==> config.mk <==
export PLATFORM = ihp-sg13g2
export DESIGN_NAME = fifo_reader
export DESIGN_NICKNAME = d
export VERILOG_FILES = /design/src/rtl/softmax_pkg.sv /design/src/rtl/fifo_reader.sv
export SDC_FILE = /design/constraint.sdc
export NUM_CORES = 1
export LEC_CHECK = 0
export BUFFER_PORTS_ARGS = -buffer_cell sg13g2_buf_2
export CORE_ASPECT_RATIO = 0.6
export CORE_UTILIZATION = 57
export CTS_CLUSTER_SIZE = 4
export DETAILED_ROUTE_END_ITERATION = 10
export PLACE_DENSITY_LB_ADDON = 0.08
export SLEW_MARGIN = 40
export SYNTH_ARGS = -nofsm -noshare
export SYNTH_HDL_FRONTEND = slang
export SYNTH_SLANG_ARGS = --single-unit
==> constraint.sdc <==
create_clock -name clk -period 1 [get_ports clk]
set_input_delay 0.1 -clock clk [delete_from_list [all_inputs] [get_ports clk]]
set_output_delay 0.1 -clock clk [all_outputs]
set_load 0.02 [all_outputs]
==> src/rtl/softmax_pkg.sv <==
// Shared constants and pointer helper for the softmax datapath blocks.
package softmax_pkg;

  localparam int DW_DEFAULT      = 32;
  localparam int VEC_LEN_DEFAULT = 8;
  localparam int BUF_DEPTH       = 3;

  typedef logic [1:0] ptr_t;

  // Pointers step 0 -> 1 -> 2 -> 0; index 3 is never used.
  function automatic ptr_t ptr_next(input ptr_t p);
    return (p == ptr_t'(BUF_DEPTH - 1)) ? ptr_t'(0) : p + ptr_t'(1);
  endfunction

endpackage

==> src/rtl/fifo_reader.sv <==
// Pulls words from a registered-output FIFO into a 3-entry skid queue and streams them as vectors.
// Optional FIFO_READER_STATS_EN adds beat_cnt / vec_cnt transfer counters.
module fifo_reader
  import softmax_pkg::*;
#(
  parameter int DW      = DW_DEFAULT,
  parameter int VEC_LEN = VEC_LEN_DEFAULT
) (
  input  logic          clk,
  input  logic          rst,
  input  logic          fifo_empty,
  input  logic [DW-1:0] fifo_data,
  output logic          fifo_rd_en,
  input  logic          clear,
  output logic          m_valid,
  input  logic          m_ready,
  output logic [DW-1:0] m_data,
  output logic          m_last
`ifdef FIFO_READER_STATS_EN
  ,
  output logic [31:0]   beat_cnt,
  output logic [31:0]   vec_cnt
`endif
);

  localparam int CW = $clog2(VEC_LEN);

  logic [DW-1:0] mem [BUF_DEPTH];
  ptr_t          wr_ptr;
  ptr_t          rd_ptr;
  logic [1:0]    occ;
  logic          inflight;
  logic [CW-1:0] elem_cnt;
  logic [2:0]    level;
  logic          push;
  logic          pop;
  logic          elem_wrap;

  // Reads are only issued when the queue can absorb every word already requested.
  assign level      = {1'b0, occ} + {2'b00, inflight};
  assign fifo_rd_en = !rst && !fifo_empty && !clear && (level < 3'(BUF_DEPTH));

  assign m_valid   = (occ != 2'd0);
  assign m_data    = mem[rd_ptr];
  assign elem_wrap = (elem_cnt == CW'(VEC_LEN - 1));
  assign m_last    = m_valid && elem_wrap;

  assign push = inflight && !clear && !rst;
  assign pop  = m_valid && m_ready && !clear && !rst;

  // NOTE: storage has no reset; occ alone decides whether an entry is meaningful.
  always_ff @(posedge clk) begin
    if (push) mem[wr_ptr] <= fifo_data;
  end

  // NOTE: sequential state uses non-blocking assignments so every flop samples pre-edge values.
  always_ff @(posedge clk) begin
    if (rst || clear) begin
      occ      <= 2'd0;
      wr_ptr   <= ptr_t'(0);
      rd_ptr   <= ptr_t'(0);
      inflight <= 1'b0;
      elem_cnt <= '0;
    end else begin
      inflight <= fifo_rd_en;
      if (push) wr_ptr <= ptr_next(wr_ptr);
      if (pop) begin
        rd_ptr   <= ptr_next(rd_ptr);
        elem_cnt <= elem_wrap ? '0 : elem_cnt + CW'(1);
      end
      case ({push, pop})
        2'b10:   occ <= occ + 2'd1;
        2'b01:   occ <= occ - 2'd1;
        default: occ <= occ;
      endcase
    end
  end

`ifdef FIFO_READER_STATS_EN
  // Counters survive clear so software can read totals across flushes.
  always_ff @(posedge clk) begin
    if (rst) begin
      beat_cnt <= 32'd0;
      vec_cnt  <= 32'd0;
    end else if (pop) begin
      beat_cnt <= beat_cnt + 32'd1;
      if (m_last) vec_cnt <= vec_cnt + 32'd1;
    end
  end
`endif

endmodule

==> results of run 1 <==
registers in the layout, summed over array words and instances, names as in the netlist, named ones only:
register,flops
wr_ptr,2
occ,2
mem,96
inflight,1
elem_cnt,3
rd_ptr,2
layer usage:
layer / vias to the layer above / track usage / wire, um
Metal5: - / 0 / 0
Metal4: 0 / 0.001033 / 189
Metal3: 36 / 0.1286 / 6944
Metal2: 1609 / 0.1948 / 9150
Metal1: 1908 / - / -
cell type report:
type,instances,area (um2)
clock inverter,4,21.77
fill,499,2749
tie,108,783.8
timing repair buffer,163,2234
clock buffer,17,749.3
inverter,6,45.36
multi-input combinational,262,3404
sequential,108,5300
power groups by stage:
stage / registers, mW / clock network, mW / logic, mW
2_1_floorplan: 6.48 / 0 / 0.765
3_3_place_gp: 6.52 / 0 / 1.13
3_5_place_dp: 6.53 / 0 / 1.16
4_1_cts: 6.48 / 3.66 / 1.23
5_1_grt: 6.52 / 3.82 / 1.46
6_report: 6.49 / 3.62 / 1.33
cell usage in the layout (no fill, tap or decap), types with 5 or more instances in the layout:
master and n:
tiehi 108, dfrbpq_1 103, mux2_1 96, buf_2 80, nand2_1 36, o21ai_1 36
buf_1 28, buf_8 26, buf_16 24, a21oi_1 22, nor2b_2 18, dlygate4sd3_1 18
a21oi_2 17, nor2b_1 14, inv_1 9, dfrbpq_2 5
worst paths after layout:
| path | endpoint | slack [ns] | depth (start not counted) |
|---|---|---|---|
| max reg2reg | mem[0][10] | -0.07 | 6 |
| max | m_data[8] | -0.17 | 6 |
| min | mem[0][9] | 0.01 | 2 |
| min reg2reg | mem[2][3] | 0.31 | 1 |
per-stage QoR:
stage          worst slack, ns  hold slack, ns
2_1_floorplan          0.09173          0.1587
3_3_place_gp         -0.009543          0.2280
3_5_place_dp          -0.02407          0.2353
4_1_cts                -0.1736       0.0009713
5_1_grt                -0.2472      -0.0003884
6_report               -0.1653         0.01427
timing repair:
item | in CTS | in global routing
gates cloned | 0 | 0
setup buffers | 9 | 24
pin swaps | 8 | 23
setup endpoints to repair | 34 | 114
endpoints found under the hold margin | 21 | 9
gates resized for setup | 39 | 60
hold buffers | 12 | 6
worst reg2reg max path, delay by kind of cell (launching register included):
family,cells,stage delay [ns]
AND/OR/NAND/NOR,1,0.18
multiplexers,1,0.16
buffers and inverters,4,0.39
flip-flops,1,0.21
logic make-up after synthesis:
group,after synthesis
flops,108
mux,96
simple gates,88
compound gates,75
buf+inv,36
xor+xnor,3
other cells,1
==> flow_summary.ini, run 1 <==
[yosys]
synth_top_area_cell = dfrbpq_1
synth_common_cells = dfrbpq_1, mux2_1, a21oi_1
ys.flop_type = dfrbpq_1
ys_seq_area_frac = 0.5866
synth.most_common_cell = dfrbpq_1
synth_mux_area_frac = 0.1931
synthXorXnorAreaFrac = 0.004828
yosysTopAreaCellShare = 0.5866
synth-seq-cells = 108
synth_compound_area_frac = 0.07544
syn_area_mm2 = 0.009019
synth_comb_area_leader = multiplexers
yosys.cell_types.count = 26
postSynthAreaPerCell_um2 = 22.16
synthSimpleGateAreaFrac = 0.08570
synthCells = 407
synthTopCellsByArea = dfrbpq_1, mux2_1, a21oi_1
yosys_warnings = 1

[worst_hold_path]
hold_class = in -> reg
min_from = fifo_data[9]

[timing]
fin_ws_ns = -0.1653
slew_headroom = 0.9222
tns_ns = -5.400
finalHoldViolCount = 0
slew_violations = 0
min_period_ns = 1.165
min_period_over_period = 1.165
fmax_ghz = 0.8582
tightest_slew_ns = 0.1952
rsz0062_at_grt = yes
finalClockSkew_ns = 0.003912
drv_fanout = 1
finalSetupViolCount = 83

[setup_path]
cp_max_fo = 6
crit_buf_inv = 3
r2r_start = inflight
endpoint_kind = primary output
worstSetupPathType = reg -> out
crit_required_ns = 0.90
cpPeakStageDelay_ns = 0.24
worst_ep_arrival_time_ns = 1.07
cp-start-kind = flop
cp_top_family = buffers and inverters
crit_chain = buf_1, buf_8, nor2b_1, a21oi_1, o21ai_1, buf_2
critPathSlowestCell = dfrbpq_2

[drt]
avgViaCountPerCell = 5.319
drt_iter0_drc = 156
drt_wl_total_um = 16280
first_pass_iters = 4
drc_errors = 0
vias = 3553
routedWlPerCell_um = 24.38
drtAntennaViolNets = 0

[finish]
nets = 703
diodes = 0
final_cells = 668
layout-drive-gt1-share = 0.2650
fin_util = 0.8202
final_cell_area_mm2 = 0.01254
area_delta_synth_final_pct = 39.01

[floorplanning]
num_tap_cells = 0
core_mm2 = 0.01529
die_area_mm2 = 0.02614
floorplan.rows = 25
io_pins = 72
initial_utilization = 0.5900
die_w_um = 197.4
die_h_um = 132.4

[global_route]
antenna_found_initial = 0
grt_max_degree = 17
overflow = 0
grt_pass1_vias = 3714
grt_pass1_wl_um = 23620
grtUsageTotal = 0.07922

[clock_network]
cts_buffers = 17
clockBufferDepth = 2
clock_latency_ns = 0.30
cts_tree = built
clock_sinks = 108
ctsHtreeMaxLevel = 4
cts.root.buffer_cell = buf_8
path_clk_slew_ns = 0.03

[job]
maxCapViolCount = 0

[pwr]
power.share.clock = 0.316
cellLeakagePower_nw = 297.2
total_power_mw = 11.45
p_seq_frac = 0.567
switching_share = 0.1729
power_density_mw_per_mm2 = 913.2
combPwrFrac = 0.117
irDropWorstVdd_v = 0.007284
switchingPower_mw = 1.980
intPower_mw = 9.469

[place]
placed_cells = 599
port_buffers = 71
placed_area_mm2 = 0.01055
dp_hpwl_um = 11430
place.gp.congestion = 0.4970

[run_status]
violations = fanout limit, setup timing
status = finished, violations left
(Power assumes the default switching activity.)
==> run 2: changes to the inputs <==
--- a/config.mk
+++ b/config.mk
@@ -5,12 +5,14 @@
 export SDC_FILE = /design/constraint.sdc
 export NUM_CORES = 1
 export LEC_CHECK = 0
+export ABC_AREA = 1
 export BUFFER_PORTS_ARGS = -buffer_cell sg13g2_buf_2
 export CORE_ASPECT_RATIO = 0.6
 export CORE_UTILIZATION = 57
 export CTS_CLUSTER_SIZE = 4
 export DETAILED_ROUTE_END_ITERATION = 10
-export PLACE_DENSITY_LB_ADDON = 0.08
+export PLACE_DENSITY = 0.86
+export REMOVE_ABC_BUFFERS = 1
 export SLEW_MARGIN = 40
 export SYNTH_ARGS = -nofsm -noshare
 export SYNTH_HDL_FRONTEND = slang
==> run 2 against run 1 <==
  * Sequential cell count did not move
  * Critical endpoint is now m_data[6]
  * Sequential share of layout area fell by 3.1 points
  * Highest routed layer is now Metal5
  * Clock power up 2%
  * The flow still finishes with violations (fanout limit, setup timing)
  * Hold slack better by 0.0033 ns
==> flow_summary.ini, run 2 <==
[timing]
whs_ns = 0.01757
drv_fanout = 1
fin_ws_ns = -0.2368
min_period_over_period = 1.237
slew_headroom = 0.9300
finalSetupViolCount = 104
finalHoldViolCount = 0
finalClockSkew_ns = 0.01107
rsz0062_at_grt = yes
min_period_ns = 1.237
fmax_ghz = 0.8085
slew_violations = 0
tightest_slew_ns = 0.1756

[pwr]
cellLeakagePower_nw = 287.1
power_density_mw_per_mm2 = 826.6
irDropWorstVdd_v = 0.007738
total_power_mw = 11.19

[floorplanning]
floorplan.rows = 25
die_h_um = 134.3
num_tap_cells = 0
die_w_um = 200.6
initial_utilization = 0.6007
core_mm2 = 0.01560
die_area_mm2 = 0.02694
io_pins = 72

[drt]
routedWlPerCell_um = 31.39
drtAntennaViolNets = 0
first_pass_iters = 4
drc_errors = 0
drt_iter0_drc = 641
vias = 5171
drt_wl_total_um = 25550
avgViaCountPerCell = 6.353

[clock_network]
cts_tree = built
clock_sinks = 108
path_clk_slew_ns = 0.03
cts.root.buffer_cell = buf_8
cts_buffers = 17
clock_latency_ns = 0.31
ctsHtreeMaxLevel = 4
clockBufferDepth = 2

[run_status]
violations = fanout limit, setup timing
status = finished, violations left

[yosys]
postSynthAreaPerCell_um2 = 16.74
synth.most_common_cell = nand2_1
synth_top_area_cell = dfrbpq_1
synth_common_cells = nand2_1, dfrbpq_1, o21ai_1
yosysTopAreaCellShare = 0.5645
synth-seq-cells = 108
ys_seq_area_frac = 0.5645
synthTopCellsByArea = dfrbpq_1, nand2_1, o21ai_1
yosys_warnings = 1
yosys.cell_types.count = 22
ys.flop_type = dfrbpq_1
synthCells = 560
syn_area_mm2 = 0.009373

[job]
maxCapViolCount = 0

[finish]
regMostFlops = mem
largest_reg_flops = 96
layout_commonest_cell = tiehi
nFillCells = 401
nets = 849
multiInputGateArea_mm2 = 0.003133
diodes = 0
final_cells = 814
final_cell_mix = tiehi, dfrbpq_1, nand2_1, o21ai_1, buf_2
largest_registers = mem x96, elem_cnt x3
final_cell_area_mm2 = 0.01354
layout.area.seq_mm2 = 0.005300
layout-drive-gt1-share = 0.2862
area_delta_synth_final_pct = 44.48

[global_route]
grt_pass1_wl_um = 31000
grt_max_degree = 17
grt_pass1_vias = 4724
overflow = 0
antenna_found_initial = 0
grtUsageTotal = 0.1008

[setup_path]
critPathSlowestCell = dfrbpq_2
cp_max_fo = 5
cpPeakStageDelay_ns = 0.25
endpoint_kind = primary output
crit_required_ns = 0.90
worstSetupPathType = reg -> out
worst_ep_arrival_time_ns = 1.14
crit_chain = buf_8, buf_1, a21oi_1, a22oi_1, buf_2
cp-start-kind = flop

[place]
dp_hpwl_um = 13460
port_buffers = 71
place.gp.congestion = 0.5011
placed_area_mm2 = 0.01066
placed_cells = 760

[worst_hold_path]
hold_class = in -> reg
==> run 2: final timing paths <==
| path | start | to | slack [ns] | cells past startpoint |
|---|---|---|---|---|
| min | fifo_data[0] | mem[2][0] | 0.02 | 3 |
| min reg2reg | mem[2][9] | mem[2][9] | 0.29 | 2 |
| max reg2reg | inflight | mem[0][1] | -0.11 | 7 |
| max | flop | m_data[6] | -0.24 | 5 |
==> run 2: layout make-up <==
| cell class | instances | share of cell area |
|---|---|---|
| flip-flops and latches | 108 | 0.3913 |
| multi-input cells | 336 | 0.2314 |
| inverters | 77 | 0.03189 |
| clock buffers | 17 | 0.05533 |
| tie cells | 108 | 0.05788 |
| clock inverters | 4 | 0.001608 |
| repair buffers | 164 | 0.2306 |
==> run 2: layer usage <==
metal	up-vias	GRT usage	routed length [um]
Metal5	-	0	8
Metal2	2474	0.2532	12940
Metal1	2307	-	-
Metal3	384	0.1570	10190
Metal4	6	0.003857	2416
==> run 2: what timing repair did <==
item | in CTS | in global routing
endpoints found under the hold margin | 10 | 0
pin swaps | 29 | 46
setup endpoints to repair | 100 | 128
setup buffers | 16 | 15
resized for setup | 73 | 135
hold buffers | 5 | 0
==> run 2: cells by family after synthesis <==
family,count (synthesis),synth area share
xor gates and xnor gates,1,0.001549
DFF,108,0.5645
buffers and inverters,115,0.1299
other,1,0.0007744
and+or+nand+nor,167,0.1346
AOI/OAI and AO/OA,168,0.1687
==> run 2: power by group <==
part	switching, mW	internal (mW)	total (mW)
Combinational	0.647	0.435	1.08
Clock	1.28	2.41	3.69
Sequential	0.158	6.26	6.42
Total	2.09	9.11	11.2
==> run 2: per-stage QoR <==
stage	setup slack [ns]	utilization	setup TNS, ns
final	-0.2368	0.8679	-7.921
after detailed placement	-0.03226	0.6830	-0.3777
after global routing	-0.3244	0.8679	-12.88
after CTS	-0.1489	0.7785	-4.041
after floorplan	-1.029	-	-106.68
after global placement	0.01939	0.6830	0
==> run 2: worst max-delay path: cells and delay by family, from the launching register on <==
kind                   cells  cell delay (ns)
AOI/OAI and AO/OA          2             0.23
DFF                        1             0.25
buffers and inverters      3             0.36
==> run 3: changes to the inputs <==
--- a/config.mk
+++ b/config.mk
@@ -6,12 +6,12 @@
 export NUM_CORES = 1
 export LEC_CHECK = 0
 export ABC_AREA = 1
-export BUFFER_PORTS_ARGS = -buffer_cell sg13g2_buf_2
 export CORE_ASPECT_RATIO = 0.6
-export CORE_UTILIZATION = 57
+export CORE_UTILIZATION = 65
 export CTS_CLUSTER_SIZE = 4
 export DETAILED_ROUTE_END_ITERATION = 10
-export PLACE_DENSITY = 0.86
+export DONT_BUFFER_PORTS = 1
+export PLACE_DENSITY = 0.9
 export REMOVE_ABC_BUFFERS = 1
 export SLEW_MARGIN = 40
 export SYNTH_ARGS = -nofsm -noshare
==> constraint.sdc (replaced) <==
create_clock -name clk -period 1.5 [get_ports clk]
set_input_delay 0.15 -clock clk [delete_from_list [all_inputs] [get_ports clk]]
set_output_delay 0.15 -clock clk [all_outputs]
set_load 0.02 [all_outputs]
==> run 3 against run 2 <==
  * The run ends with fanout limit unresolved
  * Clock-buffer cell count unchanged
  * First-iteration DRC count fell by 47%
  * Sequential power fell by 34%
  * Non-clock buffer count down 66
  * Sequential share of layout area rose by 8.7 points
  * Cell count shrank 8.1%
  * Power fell by 35%
  * Combinational power shrank 43%
  * Clock skew down 0.0061 ns
  * Largest cell class unchanged
==> flow_summary.ini, run 3 (synthesis gave the netlist of run 2 again) <==
[run_status]
status = finished, violations left
violations = fanout limit

[floorplanning]
die_h_um = 128.0
num_tap_cells = 0
initial_utilization = 0.6685
io_pins = 72
die_w_um = 190.0
die_area_mm2 = 0.02433
core_mm2 = 0.01402
floorplan.rows = 24

[global_route]
grt_pass1_vias = 4332
grt_max_degree = 17
antenna_found_initial = 0
grt_pass1_wl_um = 28840
grtUsageTotal = 0.1053
overflow = 0

[job]
maxCapViolCount = 0

[finish]
final_cell_mix = nand2_1, tiehi, dfrbpq_1
layout_commonest_cell = nand2_1
regMostFlops = mem
layout.area.seq_mm2 = 0.005293
largest_reg_flops = 96
final_cell_area_mm2 = 0.01105
layout-drive-gt1-share = 0.08289
largest_registers = mem x96, elem_cnt x3
nFillCells = 555
nets = 783
area_delta_synth_final_pct = 17.92
diodes = 0
multiInputGateArea_mm2 = 0.002858

[place]
dp_hpwl_um = 13350
placed_area_mm2 = 0.01003
port_buffers = 0
place_ws_ns = 0.3561
place.gp.congestion = 0.5035

[timing]
slew_headroom = 0.8484
min_period_ns = 1.427
slew_violations = 0
drv_fanout = 1
finalHoldViolCount = 0
min_period_over_period = 0.9515
tns_ns = 0
fmax_ghz = 0.7007
tightest_slew_ns = 0.3802
finalClockSkew_ns = 0.004981
rsz0062_at_grt = no
fin_ws_ns = 0.07277
finalSetupViolCount = 0

[clock_network]
clockBufferDepth = 2
ctsHtreeMaxLevel = 4
cts.root.buffer_cell = buf_8
cts_buffers = 17
clock_sinks = 108
cts_setup_buffers = 0
path_clk_slew_ns = 0.03
clock_latency_ns = 0.30
cts_tree = built

[setup_path]
endpoint_kind = primary output
worst_ep_arrival_time_ns = 1.28
cp-start-kind = flop
cp_max_fo = 8
worstSetupPathType = reg -> out
crit_required_ns = 1.35

[drt]
drt_iter0_drc = 340
routedWlPerCell_um = 25.11
drt_wl_total_um = 18790
drc_errors = 0
vias = 4359
first_pass_iters = 4
avgViaCountPerCell = 5.828
drtAntennaViolNets = 0

[pwr]
total_power_mw = 7.310
cellLeakagePower_nw = 261.4
irDropWorstVdd_v = 0.01221
power_density_mw_per_mm2 = 661.4

[worst_hold_path]
hold_class = in -> reg
run 3: power breakdown:
group | switching (mW) | internal [mW]
clock | 0.834 | 1.60
combinational | 0.382 | 0.230
sequential | 0.0841 | 4.17
total | 1.30 | 6.01
run 3: layer usage:
| metal | track usage | routed length, um | vias to the layer above |
|---|---|---|---|
| Metal1 | - | - | 2167 |
| Metal2 | 0.2766 | 9796 | 1997 |
| Metal3 | 0.1570 | 7913 | 191 |
| Metal4 | 0.004220 | 1054 | 4 |
| Metal5 | 0 | 22 | - |
run 3: stage by stage:
stage	utilization	instances	hold WS [ns]
after floorplan	-	629	0.2087
after global placement	0.7152	712	0.2107
after detailed placement	0.7152	712	0.2155
after CTS	0.7842	745	0.0003708
after global routing	0.7883	748	0.005324
final	0.7883	748	0.01265
run 3: area by class of cell:
| cell class | instances | area share |
|---|---|---|
| multi-input combinational | 336 | 0.2585 |
| sequential | 108 | 0.4788 |
| clock buffer | 17 | 0.06779 |
| tie | 108 | 0.07091 |
| inverter | 77 | 0.03858 |
| timing repair buffer | 98 | 0.08339 |
| clock inverter | 4 | 0.001970 |
run 3: what timing repair did:
item	in CTS	in global routing
endpoints found under the hold margin	19	3
setup endpoints to repair	0	21
resized for setup	0	5
hold buffers	12	3
run 3: final timing paths:
path	end	start	cells past startpoint	slack [ns]
worst max-delay path	m_data[11]	flop	6	0.07
worst min-delay path	mem[1][27]	fifo_data[27]	2	0.01
worst max register to register	mem[1][22]	inflight	6	0.27
worst min register to register	mem[0][20]	mem[0][20]	2	0.29
run 3: worst max-delay path, cell delays in order, from the launching register on:
cell	delay [ns]
dfrbpq_1	0.25
inv_2	0.12
buf_2	0.16
buf_2	0.13
nand2_1	0.06
a22oi_1	0.12
buf_2	0.14
